## config.mk

```make
export PLATFORM = asap7
export DESIGN_NAME = capture_sequencer
export DESIGN_NICKNAME = d
export VERILOG_FILES = /design/src/rtl/capture_sequencer.sv
export SDC_FILE = /design/constraint.sdc
export NUM_CORES = 1
export LEC_CHECK = 0
export ABC_AREA = 1
export BUFFER_PORTS_ARGS = -buffer_cell BUFx2_ASAP7_75t_R
export CORE_MARGIN = 0.5
export CORE_UTILIZATION = 25
export CORNER = BC
export CTS_CLUSTER_DIAMETER = 30
export DETAILED_ROUTE_END_ITERATION = 8
export HOLD_SLACK_MARGIN = 5.0
export PLACE_DENSITY = 0.39
export SETUP_SLACK_MARGIN = 50.0
export SLEW_MARGIN = 20
export SYNTH_ARGS = -nofsm -noshare
export SYNTH_HDL_FRONTEND = slang
export SYNTH_SLANG_ARGS = --single-unit
```

## constraint.sdc

```tcl
# times in ps, capacitances in fF
create_clock -name clk -period 310 [get_ports clk]
set_input_delay 0 -clock clk [delete_from_list [all_inputs] [get_ports clk]]
set_output_delay 0 -clock clk [all_outputs]
set_load 2 [all_outputs]
```

## src/rtl/capture_sequencer.sv

```systemverilog
// capture_sequencer
//   Sequences the hydrophone capture path. It counts ADC sample strobes,
//   watches the FFT trigger, and after POST_SAMPLES post-trigger samples
//   requests exactly one FRAME_LEN-clock frame from the ring buffer. It then
//   ignores HOLDOFF_SAMPLES samples before re-arming (continuous) or idling.
//
//   Optional build macro: CAPTURE_SEQ_WATCHDOG_EN
//     When defined, POST or HOLDOFF faults after TIMEOUT_CLKS clocks without
//     a sample edge. When undefined, both states wait indefinitely.
//
// Ports
//   clk, reset        system clock; synchronous active-high reset
//   arm, disarm       one-clock control pulses
//   continuous        level: after hold-off re-arm (1) or idle (0)
//   sample_ready      raw SPI data-ready level; one sample per rising edge
//   trigger           FFT trigger level; a rising edge is the event
//   ram_overflow      ring buffer overflow flag
//   send_frame        frame request to the ring buffer
//   frame_index       word index during SEND (0 outside SEND)
//   frame_last        high on the final SEND clock
//   armed/busy/fault  state decodes (busy = POST, SEND or HOLDOFF)
//   state             IDLE=0 ARMED=1 POST=2 SEND=3 HOLDOFF=4 FAULT=5
//   trigger_count     accepted triggers, saturating at 0xFFFF
// All outputs are registered.

module capture_sequencer #(
    parameter int POST_SAMPLES    = 128,
    parameter int FRAME_LEN       = 256,
    parameter int HOLDOFF_SAMPLES = 512,
    parameter int TIMEOUT_CLKS    = 4096
) (
    input  logic                         clk,
    input  logic                         reset,
    input  logic                         arm,
    input  logic                         disarm,
    input  logic                         continuous,
    input  logic                         sample_ready,
    input  logic                         trigger,
    input  logic                         ram_overflow,
    output logic                         send_frame,
    output logic [$clog2(FRAME_LEN)-1:0] frame_index,
    output logic                         frame_last,
    output logic                         armed,
    output logic                         busy,
    output logic                         fault,
    output logic [2:0]                   state,
    output logic [15:0]                  trigger_count
);

    typedef enum logic [2:0] {
        S_IDLE    = 3'd0,
        S_ARMED   = 3'd1,
        S_POST    = 3'd2,
        S_SEND    = 3'd3,
        S_HOLDOFF = 3'd4,
        S_FAULT   = 3'd5
    } state_t;

    localparam int IW   = $clog2(FRAME_LEN);
    localparam int SMAX = (POST_SAMPLES > HOLDOFF_SAMPLES) ? POST_SAMPLES : HOLDOFF_SAMPLES;
    localparam int CW   = (SMAX > 0) ? $clog2(SMAX + 1) : 1;

    localparam logic [CW-1:0] POST_LAST  = CW'(POST_SAMPLES);
    localparam logic [CW-1:0] HOLD_LAST  = CW'(HOLDOFF_SAMPLES);
    localparam logic [IW-1:0] INDEX_LAST = IW'(FRAME_LEN - 1);

    if (FRAME_LEN < 2 || (FRAME_LEN & (FRAME_LEN - 1)) != 0 || TIMEOUT_CLKS < 1) begin : g_param_check
        $error("capture_sequencer: FRAME_LEN must be a power of two >= 2 and TIMEOUT_CLKS >= 1");
    end

    state_t          state_q, state_n;
    logic            sample_q, sample_d, trig_q, trig_d;
    logic            sample_edge, trig_edge;
    logic [CW-1:0]   sample_cnt, cnt_n, cnt_inc;
    logic [IW-1:0]   index_n;
    logic [15:0]     tcount_n;
    logic            stop_q, stop_n;   // disarm seen during SEND: finish, then idle

`ifdef CAPTURE_SEQ_WATCHDOG_EN
    localparam int            WW      = $clog2(TIMEOUT_CLKS + 1);
    localparam logic [WW-1:0] WD_LAST = WW'(TIMEOUT_CLKS);
    logic [WW-1:0] wd_cnt, wd_n, wd_inc;
`endif

    // Inputs are registered once; an edge is the registered value rising
    // relative to its own previous cycle.
    assign sample_edge = sample_q & ~sample_d;
    assign trig_edge   = trig_q & ~trig_d;
    assign state       = state_q;

    // NOTE: every signal written here gets a default first so no path can
    // leave it unassigned and infer a latch.
    always_comb begin
        state_n  = state_q;
        cnt_n    = sample_cnt;
        cnt_inc  = sample_cnt + CW'(1);
        index_n  = '0;
        tcount_n = trigger_count;
        stop_n   = stop_q;
`ifdef CAPTURE_SEQ_WATCHDOG_EN
        wd_n     = '0;
        wd_inc   = wd_cnt + WW'(1);
`endif
        if (ram_overflow && state_q != S_IDLE) begin
            state_n = S_FAULT;
            stop_n  = 1'b0;
        end else if (disarm && state_q != S_SEND) begin
            state_n = S_IDLE;
            stop_n  = 1'b0;
        end else begin
            case (state_q)
                S_IDLE: begin
                    if (arm) state_n = S_ARMED;
                end
                S_FAULT: begin
                    if (arm) begin
                        state_n  = S_ARMED;
                        cnt_n    = '0;
                        tcount_n = '0;
                    end
                end
                S_ARMED: begin
                    // A sample edge coinciding with the trigger is not counted:
                    // the count restarts from zero on entry to POST.
                    if (trig_edge) begin
                        tcount_n = (trigger_count == 16'hFFFF) ? trigger_count
                                                               : trigger_count + 16'd1;
                        cnt_n    = '0;
                        state_n  = (POST_SAMPLES == 0) ? S_SEND : S_POST;
                    end
                end
                S_POST: begin
                    if (sample_edge) begin
                        cnt_n = cnt_inc;
                        if (cnt_inc == POST_LAST) state_n = S_SEND;
                    end
`ifdef CAPTURE_SEQ_WATCHDOG_EN
                    else if (wd_inc == WD_LAST) state_n = S_FAULT;
                    else wd_n = wd_inc;
`endif
                end
                S_SEND: begin
                    if (disarm) stop_n = 1'b1;
                    if (frame_index == INDEX_LAST) begin
                        cnt_n  = '0;
                        stop_n = 1'b0;
                        if (stop_q || disarm)      state_n = S_IDLE;
                        else if (HOLDOFF_SAMPLES == 0) state_n = continuous ? S_ARMED : S_IDLE;
                        else                        state_n = S_HOLDOFF;
                    end else begin
                        index_n = frame_index + IW'(1);
                    end
                end
                S_HOLDOFF: begin
                    if (sample_edge) begin
                        cnt_n = cnt_inc;
                        if (cnt_inc == HOLD_LAST) state_n = continuous ? S_ARMED : S_IDLE;
                    end
`ifdef CAPTURE_SEQ_WATCHDOG_EN
                    else if (wd_inc == WD_LAST) state_n = S_FAULT;
                    else wd_n = wd_inc;
`endif
                end
                default: state_n = S_IDLE;
            endcase
        end
    end

    // NOTE: state is updated with non-blocking assignments so every flop
    // samples pre-edge values regardless of statement order.
    always_ff @(posedge clk) begin
        if (reset) begin
            state_q       <= S_IDLE;
            sample_q      <= 1'b0;
            sample_d      <= 1'b0;
            trig_q        <= 1'b0;
            trig_d        <= 1'b0;
            sample_cnt    <= '0;
            stop_q        <= 1'b0;
            trigger_count <= '0;
            frame_index   <= '0;
            send_frame    <= 1'b0;
            frame_last    <= 1'b0;
            armed         <= 1'b0;
            busy          <= 1'b0;
            fault         <= 1'b0;
`ifdef CAPTURE_SEQ_WATCHDOG_EN
            wd_cnt        <= '0;
`endif
        end else begin
            state_q       <= state_n;
            sample_q      <= sample_ready;
            sample_d      <= sample_q;
            trig_q        <= trigger;
            trig_d        <= trig_q;
            sample_cnt    <= cnt_n;
            stop_q        <= stop_n;
            trigger_count <= tcount_n;
            frame_index   <= index_n;
            send_frame    <= (state_n == S_SEND);
            frame_last    <= (state_n == S_SEND) && (index_n == INDEX_LAST);
            armed         <= (state_n == S_ARMED);
            busy          <= (state_n == S_POST) || (state_n == S_SEND) || (state_n == S_HOLDOFF);
            fault         <= (state_n == S_FAULT);
`ifdef CAPTURE_SEQ_WATCHDOG_EN
            wd_cnt        <= wd_n;
`endif
        end
    end

endmodule

```

== Word-level counts from Yosys, hierarchy flattened ==
Index checks and enable logic that the tools add are counted.
Cells by class
  add/subtract/negate cells: 3
  equal/unequal tests: 21
  mux-type cells: 27
  bitwise gates (word level): 6
  reduce and logical (&&, ||, !) cells: 17
Operators by type and width (count)
  $mux 16: 3
  $mux 10: 4
  $pmux 10 s4: 1
  $mux 8: 4
  $pmux 16 s2: 1
  $mux 3: 10
  $add 16x1->16 const B: 1
  $eq 16x16->1 const B: 1
  $eq 8x8->1 const B: 2
  $pmux 3 s5: 1
  $eq 3x2->1 const B: 4
  $eq 3x3->1 const B: 4
  $add 10x1->10 const B: 1
  $eq 10x10->1 const B: 1
  $eq 10x8->1 const B: 1
  $add 8x1->8 const B: 1
  $ne 2x2->1 const B: 4
  $reduce_and 7->1: 1
  $eq 3x1->1 const B: 2
  $reduce_and 6->1: 1
  $not 1->1: 4
  $reduce_bool 2->1: 2
  $reduce_bool 4->1: 1
  $reduce_or 2->1: 2
  10 further kinds: 17
Word-level totals
  bits in registers: 47
  bits of input ports: 8
  output and inout bits: 32
  word-level logic and storage cells: 88

== Logic depth before layout (Yosys ltp) ==
Gate-level depths: netlist of run 1.
  depth in word-level cells: 10
  mapped depth: 13
  mapped depth without buffers: 12

== Worst setup path after synthesis of run 1 ==
OpenSTA, ideal clock, no wires.
  path type: reg2reg
  start point: register state_q[2] (netlist: state[2])
  end point: register trigger_count[0]
  arrival: 225.0 ps
  path slack: 69.6 ps
  cell stages (with the launch flop): 11
  buffers on the path: 1
  cell sequence: DFFHQNx1 > INVx2 > OAI21x1 > OA21x2 > AND3x2 > NAND2x2 > NOR2x2 > INVx1 > BUFx4f > NAND2x1 > AND3x1
On the way
  word-level cells in the longest chain between the ends: 4
Ends and longest elaborated chain
  start: declaration: line 71  | state_t state_q, state_n;
  start signal: assignment: line 191  | state_q <= state_n;
  parallel branches: the longest is 4 deep, another holds $reduce_and 6->1
  end signal: assignment: line 198  | trigger_count <= tcount_n;
  end: declaration: line 47  | output logic [15:0] trigger_count
Parallel ways; which one is timed is not known.
A chain may end at the register's enable or synchronous reset.

== Worst setup path in the final report of run 1 ==
  start point: register state_q[0] (netlist: state[0])
  end point: register trigger_count[3]
The elaborated chain is that of the path after synthesis.

==> results of run 1 <==
-- power by group through the flow --
stage | clock network, uW | logic, uW | registers, uW
after floorplan | 0 | 77.6 | 252
after global placement | 0 | 87.7 | 255
after detailed placement | 0 | 87.1 | 255
after CTS | 151 | 93.2 | 246
after global routing | 157 | 102 | 246
final | 145 | 96.4 | 246
-- kinds of logic (layout without fill, tap and decap cells) --
group | after synthesis | count (layout) | synth area share (%)
XOR/XNOR | 8 | 8 | 3.04
buffers and inverters | 80 | 152 | 9.94
flip-flops | 47 | 47 | 32.5
AO/OA/AOI/OAI | 71 | 71 | 19.7
AND/OR/NAND/NOR | 145 | 145 | 34.9
-- routing by layer --
| layer | up-vias | share of wire, % | routed length, um | GRT usage, % |
|---|---|---|---|---|
| M3 | 76 | 47 | 387 | 10.1 |
| M2 | 1555 | 45 | 366 | 12.8 |
| M5 | 0 | 2.8 | 23 | 1.78 |
| M1 | 1255 | - | - | - |
| M4 | 31 | 4.8 | 39 | 1.73 |
| M6 | 0 | 0 | 0 | 0 |
| M7 | - | 0 | 0 | 0 |
-- worst max-delay path by stage --
stage                              start  slack (ps)               end
after floorplan                 state[2]          70  trigger_count[0]
after global placement    frame_index[0]          36     sample_cnt[5]
after detailed placement        state[1]          35  trigger_count[0]
after CTS                 frame_index[1]          51     sample_cnt[7]
after global routing       sample_cnt[0]          51             armed
final                           state[0]          61  trigger_count[3]
-- worst reg2reg max path, stage delays in order, from the launching register on --
cell and delay [ps]:
DFFHQNx2 59, INVx5 12, AND3x2 29, OA21x2 23
AND3x2 26, NAND2x2 11, NOR2x2 17, BUFx3 26
AND2x2 23, NOR2x1 9, NOR2x1 9
-- placed cells by master (no fill, tap or decap), types with 10 or more instances in the layout --
cell type	count
AOI21x1	21
NAND2x1	34
NOR2x1	43
BUFx3	16
INVx1	63
AND2x2	13
DFFHQNx1	44
AND3x1	18
NAND3x1	10
OAI21x1	19
OA21x2	12
BUFx2	56
-- area by class of cell --
| cell class | instances | area, um2 |
|---|---|---|
| fillers | 793 | 113 |
| repair buffers | 73 | 5.63 |
| inverters | 72 | 3.40 |
| multi-input cells | 224 | 24.4 |
| well taps | 94 | 2.74 |
| clock buffers | 7 | 0.860 |
| flip-flops and latches | 47 | 13.7 |
-- cells in the mapped netlist (all sizes together), types with 8 or more instances --
cell type,count
AND2,13
AND3,21
AO21,8
AOI21,21
BUF,8
DFFHQN,47
INV,72
NAND2,38
NAND3,10
NOR2,45
NOR3,9
OA21,12
OAI21,19
-- sequential cells by signal, indices dropped and copies added, names as in the netlist --
name,cells
sample_cnt,10
trigger_count,16
send_frame,1
sample_d,1
busy,1
fault,1
armed,1
frame_index,8
trig_d,1
frame_last,1
state,3
trig_q,1
stop_q,1
sample_q,1
-- through the flow --
| stage | setup WS [ps] | utilization, % | instance area [um2] | hold WS, ps | total power (uW) |
|---|---|---|---|---|---|
| final | 60.7 | 31.0 | 50.8 | 7.58 | 488 |
| after global placement | 36.2 | 28.8 | 47.2 | 13.8 | 343 |
| after detailed placement | 35.2 | 28.8 | 47.2 | 13.9 | 342 |
| after CTS | 50.6 | 30.4 | 49.7 | 6.73 | 490 |
| after global routing | 50.8 | 31.0 | 50.8 | 9.71 | 506 |
| after floorplan | 69.6 | - | 42.2 | 2.15 | 330 |
-- repair_timing --
item,CTS,global route
resized for setup,3,4
endpoints found under the setup margin,21,13
pin swaps,3,2
hold buffers,17,0
hold endpoints to repair,30,0
setup buffers,3,11
==> summary.txt, run 1 <==
Status: finished clean
Top delay family on crit path: simple AND/OR/NAND/NOR gates
Starting density of the core: 25.8%
Fraction of registers with async set/reset: 0%
Top cells by area, synth: DFFHQNx1, NOR2x1, NAND2x1
Hold/Removal Path Class: input pin to flop
Final setup vio count: 0
CP startpoint kind: flop
Nets: 431
# IOs: 40
Largest net degree at the start of global routing: 19
MaxCap Viol Count: 0
Count of final hold-check violations: 0
Worst-path clk slew: 20 ps
Routed Antenna Nets: 0
CP required: 347 ps
Overflow left after global routing: 0
Pleak: 0.0311 uW
Number of buffers created by CTS: 5
Power Dens Cells: 9600 nW/um2
Seq/Total Area, Yosys: 32.5%
Hold-critical path depth: 8
Vias in the first global route: 2,775
Synthesized Nets: 359
Count of different cell masters after synthesis: 34
Critical path endpoint category: flop
Yosys reg bits: 47
Fmax: 4010 MHz
Setup Skew: 3.14 ps
Global-route wire length before repair: 1.31 mm
Synth area leader: DFFHQNx1
Max VDD drop: 2090 uV
Slew Limit Fails: 0
HP Start: arm
Final GP Congestion: 0.526
Clock root buffer: BUFx4
Flop2flop setup slack: 61 ps
Final wirelength: 817 um
Post-Syn Area: 42.2 um2
Combinational power share: 19.8%
Sw Pwr: 143 uW
Die height: 14.0 um
YS warnings: 1
Via Count: 2,917
Slew margin rel.: 64.4%
Fin crit share: 80.4%
DR iter-0 viols: 47
# diodes: 0
Dpl cells: 479
CTS tree: done
Slowest cell on crit path: DFFHQNx2
Drt first pass iters: 2
Synth Flop Type: DFFHQNx1
DIE WIDTH: 14.0 um
Non-Filler Instances: 517
Peak fanout along the critical path: 9
Sequential Power Share: 50.4%
Clk pwr share: 29.8%
Crit path buf inv count: 2
Core Region: 164 um2
CTS sink count: 47
Total GRT Usage: 5.40%
Critical path cell sequence: INVx5, AND3x2, OA21x2, AND3x2, NAND2x2, NOR2x2, BUFx3, AND2x2, NOR2x1, NOR2x1
Worst path arrival time: 286 ps
RR Startpoint: state[0]
RSZ-0062 raised after global routing: false
Layout area overhead: 20.3%
Sw Share: 29.4%
Setup_tns: 0 ps
Mean Syn Cell Area: 0.120 um2
Die ar.: 196 um2
Cell Rows: 47
Top-area cell type share of the netlist area: 32.5%
Routed wire length per instance: 1.58 um
HPWL after DPL: 628 um
Via/cell ratio: 5.64
Int Pwr: 344 uW
Share of cells above drive strength 1: 32.6%
H-tree depth: 2
Reg-to-reg critical path endpoint: trigger_count[3]
Port buffer count: 39
R2R cell count: 10
Hold EP: busy
Max clock buf depth: 2
Critical path depth in cells: 10
Synth Instances: 351
Final Critical Period: 249 ps
Max incr delay on CP: 59 ps
Critical path class: flop to flop
Worst-Margin Slew: 114 ps
# DRC: 0
Clk Latency, worst-skew pair: 45 ps
Note: power is estimated with default switching activity, not from simulation.
==> run 2: changes to the inputs <==
--- a/config.mk
+++ b/config.mk
@@ -13,7 +13,7 @@
 export CTS_CLUSTER_DIAMETER = 30
 export DETAILED_ROUTE_END_ITERATION = 8
 export HOLD_SLACK_MARGIN = 5.0
-export PLACE_DENSITY = 0.39
+export PLACE_DENSITY = 0.4
 export SETUP_SLACK_MARGIN = 50.0
 export SLEW_MARGIN = 20
 export SYNTH_ARGS = -nofsm -noshare
==> constraint.sdc (replaced) <==
# times in ps, capacitances in fF
create_clock -name clk -period 210 [get_ports clk]
set_input_delay 0 -clock clk [delete_from_list [all_inputs] [get_ports clk]]
set_output_delay 0 -clock clk [all_outputs]
set_load 2 [all_outputs]
==> run 2 against run 1 <==
  * Global-route usage increased by 0.23 points
  * Register-to-register slack got worse by 69 ps
  * The run now ends with negative setup slack unresolved
  * Power increased by 51%
  * Final area increased by 14%
  * Die area unchanged
  * Wire length increased by 3.2%
  * Sequential power increased by 45%
  * First-iteration DRC count decreased by 45%
  * Critical endpoint is now sample_cnt[0]
  * Largest power group unchanged
==> summary.txt, run 2 (synthesis gave the netlist of run 1 again) <==
Via Count: 3,113
Failing checks: negative setup slack
Max incr delay on CP: 56 ps
Core Region: 164 um2
Share of cells above drive strength 1: 44.0%
Vias in the first global route: 3,071
Global-route wire length before repair: 1.39 mm
FF/Latch Area: 13.7 um2
Final wirelength: 843 um
Crit path from: state[1]
Port buffer count: 39
Sw Share: 29.8%
Worst-Margin Slew: 72.6 ps
# IOs: 40
Starting density of the core: 25.8%
R2R cell count: 9
Crit path capture: sample_cnt[0]
Flop2flop setup slack: -9 ps
Via/cell ratio: 5.37
Reg-to-reg critical path endpoint: sample_cnt[0]
Fmax: 4580 MHz
DIE WIDTH: 14.0 um
Crit path buf inv count: 2
Final setup vio count: 24
M3 Use GR: 10.4%
RR Startpoint: state[1]
Area of the multi-input gates: 25.2 um2
Pleak: 0.0409 uW
HPWL after DPL: 681 um
H-tree depth: 2
# diodes: 0
CP startpoint kind: flop
Layout area overhead: 36.9%
M2 Track Usage GR: 13.5%
Die height: 14.0 um
Fin util: 35.3%
Count of final hold-check violations: 0
Sw Pwr: 220 uW
Number of buffers created by CTS: 5
Routed Antenna Nets: 0
CTS sink count: 47
Overflow left after global routing: 0
Cell Rows: 47
Critical path endpoint category: flop
Setup WS post-layout: -8.55 ps
Status: finished, violations left
MaxCap Viol Count: 0
Largest regs: trigger_count (16), sample_cnt (10), frame_index (8)
CP required: 246 ps
Nets: 494
Clk Latency, worst-skew pair: 44 ps
Max VDD drop: 3830 uV
Clock root buffer: BUFx4
# DRC: 0
CTS tree: done
Largest net degree at the start of global routing: 16
Max clock buf depth: 2
RSZ-0062 raised after global routing: true
Critical path cell sequence: INVx4, AND3x2, OA21x2, AND3x4, NAND2x1, NOR2x1, BUFx6f, AND3x1, OA21x2
GRT busiest layer: M2
Critical path class: flop to flop
Slew margin rel.: 77.3%
Dpl ws: -13.1 ps
Most frequent cells in the layout: BUFx3, INVx1, BUFx2
Hold/Removal Path Class: input pin to flop
Routed wire length per instance: 1.45 um
Slew Limit Fails: 0
Top delay family on crit path: simple AND/OR/NAND/NOR gates
Final Critical Period: 219 ps
Clk pwr share: 24.3%
Peak fanout along the critical path: 9
Critical path depth in cells: 9
Sequential Power Share: 48.4%
# fillers: 852
Power Dens Cells: 12,800 nW/um2
Total GRT Usage: 5.62%
Commonest non-fill, non-tap cell in the layout: BUFx3
Worst path arrival time: 255 ps
Slowest cell on crit path: DFFHQNx2
Crit-path most repeated cell: OA21x2
M4 Use GR: 1.81%
DR iter-0 viols: 26
Die ar.: 196 um2
Max reg flops: 16
Setup Skew: 2.96 ps
Largest reg by FF count: trigger_count
Final GP Congestion: 0.516
Drt first pass iters: 3
Worst-path clk slew: 20 ps
Combinational power share: 27.2%
Fin crit share: 104%
Int Pwr: 517 uW
[run 2: what timing repair did]
| item | CTS | global route |
|---|---|---|
| endpoints found under the setup margin | 42 | 44 |
| setup buffers | 6 | 7 |
| hold buffers | 13 | 0 |
| hold endpoints to repair | 32 | 0 |
| gates resized for setup | 13 | 8 |
| pin swaps | 12 | 8 |
[run 2: worst min-delay path: cells and delay by family]
kind | cells | cell delay [ps]
buffers and inverters | 4 | 50
AO/OA/AOI/OAI | 1 | 12
[run 2: through the flow]
stage | instances | hold slack [ps] | area (um2) | TNS, ps | power, uW
after floorplan | 351 | 2.15 | 42.9 | -576 | 492
after global placement | 547 | 13.9 | 54.2 | -214 | 555
after detailed placement | 547 | 13.9 | 54.2 | -227 | 555
after CTS | 573 | 5.43 | 56.8 | -102 | 740
after global routing | 580 | 7.00 | 57.8 | -368 | 767
final | 580 | 7.18 | 57.8 | -129 | 737
[run 2: metal layers]
metal  wire length (um)  part of all wire, %  vias up
M1                    -                    -     1381
M4                   33                  3.9       32
M3                  381                   45       69
M5                   29                  3.4        0
M7                    0                    0        -
M2                  397                   47     1631
M6                    0                    0        0
[run 2: area by class of cell]
| cell class | instances | area share (%) |
|---|---|---|
| Multi-Input combinational cell | 224 | 43.6 |
| Sequential cell | 47 | 23.8 |
| Timing Repair Buffer | 136 | 20.6 |
| Inverter | 72 | 6.13 |
| Tap cell | 94 | 4.74 |
| Clock buffer | 7 | 1.13 |
[run 2: worst min-delay path by stage]
stage                 startpoint  slack [ps]  cells after the start        endpoint
floorplan           sample_ready           2                      1        sample_q
CTS                        reset           5                      4  frame_index[3]
detailed placement  sample_ready          14                      2        sample_q
global placement    sample_ready          14                      2        sample_q
global route          continuous           7                      5      send_frame
finish                     reset           7                      5        state[0]
[run 2: power by group through the flow]
stage	logic (uW)	clock network [uW]	registers (uW)
2_1_floorplan	119	0	373
3_3_place_gp	184	0	371
3_5_place_dp	184	0	371
4_1_cts	195	187	357
5_1_grt	211	198	358
6_report	201	179	357
==> run 3: changes to the inputs <==
--- a/config.mk
+++ b/config.mk
@@ -14,7 +14,7 @@
 export DETAILED_ROUTE_END_ITERATION = 8
 export HOLD_SLACK_MARGIN = 5.0
 export PLACE_DENSITY = 0.4
-export SETUP_SLACK_MARGIN = 50.0
+export SETUP_SLACK_MARGIN = 20.0
 export SLEW_MARGIN = 20
 export SYNTH_ARGS = -nofsm -noshare
 export SYNTH_HDL_FRONTEND = slang
==> run 3 against run 2 <==
  * The flow still finishes with violations (negative setup slack)
  * Global-route usage is 0.14 points higher
  * Non-clock buffer count fell by 7
  * Setup slack better by 3.3 ps
  * Critical path depth rose by 2
  * Fmax increased by 1.5%
  * Clock skew is 0.38 ps lower
  * Sequential share of layout area about the same
  * Flip-flop and latch count did not move
==> summary.txt, run 3 (synthesis gave the netlist of run 1 again) <==
Status: finished, violations left
Failing checks: negative setup slack
Pleak: 0.0408 uW
CP startpoint kind: flop
RR Startpoint: state[0]
Routed wire length per instance: 1.48 um
Via Count: 3,051
HP Start: continuous
Hold_ws: 8.08 ps
M2 Track Usage GR: 13.9%
Setup_tns: -43.0 ps
Setup WS post-layout: -5.22 ps
Crit path from: state[0]
Routed Antenna Nets: 0
Dpl ws: -10.5 ps
Slew margin rel.: 78.1%
CTS tree: done
Hold/Removal Path Class: input pin to flop
Largest reg by FF count: trigger_count
Critical path depth in cells: 11
Hold EP: send_frame
Crit path buf inv count: 5
Reg-to-reg critical path endpoint: trigger_count[15]
CTS sink count: 47
Max reg flops: 16
Via/cell ratio: 5.32
Final setup vio count: 17
Flop2flop setup slack: -5 ps
Cell Rows: 47
Most frequent cells in the layout: BUFx3, INVx1, BUFx2
Die ar.: 196 um2
Share of cells above drive strength 1: 42.7%
DR iter-0 viols: 53
Largest regs: trigger_count (16), sample_cnt (10), frame_index (8)
# IOs: 40
FF/Latch Area: 13.7 um2
Count of final hold-check violations: 0
Critical path class: flop to flop
Clock root buffer: BUFx4
Layout area overhead: 36.9%
Final wirelength: 848 um
MaxCap Viol Count: 0
Critical path endpoint category: flop
Hold-critical path depth: 5
Nets: 487
Starting density of the core: 25.8%
HPWL after DPL: 689 um
Overflow left after global routing: 0
Port buffer count: 39
GRT busiest layer: M2
Top delay family on crit path: simple AND/OR/NAND/NOR gates
Fin util: 35.3%
Vias in the first global route: 3,099
Max incr delay on CP: 40 ps
Core Region: 164 um2
Setup Skew: 2.58 ps
Worst path arrival time: 251 ps
Slew Limit Fails: 0
Worst-path clk slew: 20 ps
Power Dens Cells: 13,000 nW/um2
Total GRT Usage: 5.77%
M4 Use GR: 1.87%
# DRC: 0
Peak fanout along the critical path: 8
Slowest cell on crit path: DFFHQNx1
Drt first pass iters: 2
Worst-Margin Slew: 70.1 ps
DIE WIDTH: 14.0 um
Final Critical Period: 215 ps
H-tree depth: 2
Global-route wire length before repair: 1.42 mm
Number of buffers created by CTS: 5
R2R cell count: 11
Max clock buf depth: 2
Critical path cell sequence: BUFx6f, INVx5, AND3x4, INVx4, OR4x1, NOR3x2, NOR2x2, AOI21x1, BUFx6f, INVx6, AOI21x1
Fin crit share: 102%
Final GP Congestion: 0.537
CP required: 246 ps
Fmax: 4650 MHz
RSZ-0062 raised after global routing: true
M3 Use GR: 10.4%
Area of the multi-input gates: 25.5 um2
Max VDD drop: 3370 uV
Clk Latency, worst-skew pair: 44 ps
# fillers: 854
Commonest non-fill, non-tap cell in the layout: BUFx3
# diodes: 0
Largest net degree at the start of global routing: 16
Die height: 14.0 um
-- run 3: report_power, final --
group          total (uW)  switching (uW)  internal [uW]
registers             357            6.84            350
logic                 195             103           92.2
clock network         200             113           86.4
-- run 3: worst max-delay path by stage --
stage | endpoint
after floorplan | sample_cnt[2]
after global placement | trigger_count[15]
after detailed placement | trigger_count[13]
after CTS | trigger_count[15]
after global routing | trigger_count[15]
final | trigger_count[15]
-- run 3: timing repair --
action	4_1_cts	5_1_grt
pin swaps	14	8
resized for setup	16	3
setup buffers	9	2
hold buffers	13	0
endpoints found under the hold margin	30	0
endpoints found under the setup margin	36	35
-- run 3: worst reg2reg max path, stage delays in order, from the launching register on --
cell      delay (ps)
DFFHQNx1          40
BUFx6f            19
INVx5              7
AND3x4            20
INVx4              6
OR4x1             30
NOR3x2            14
NOR2x2            16
AOI21x1           13
BUFx6f            21
INVx6             11
AOI21x1           12
-- run 3: layout make-up --
| class | count | area share, % |
|---|---|---|
| Multi-Input combinational cell | 224 | 44.0 |
| Sequential cell | 47 | 23.7 |
| Timing Repair Buffer | 129 | 19.9 |
| Inverter | 72 | 6.13 |
| Tap cell | 94 | 4.74 |
| Clock buffer | 8 | 1.41 |
-- run 3: per-stage QoR --
stage / total power, uW / cell area, um2 / std cells
final: 751 / 57.8 / 574
after detailed placement: 547 / 53.8 / 542
after floorplan: 492 / 42.9 / 351
after global routing: 781 / 57.8 / 574
after global placement: 548 / 53.8 / 542
after CTS: 759 / 57.3 / 572
-- run 3: layer usage --
| metal | part of all wire, % | up-vias | wire, um |
|---|---|---|---|
| M3 | 45 | 75 | 380 |
| M7 | 0 | - | 0 |
| M6 | 0 | 0 | 0 |
| M4 | 4.1 | 40 | 35 |
| M5 | 4.0 | 0 | 34 |
| M1 | - | 1368 | - |
| M2 | 47 | 1568 | 398 |
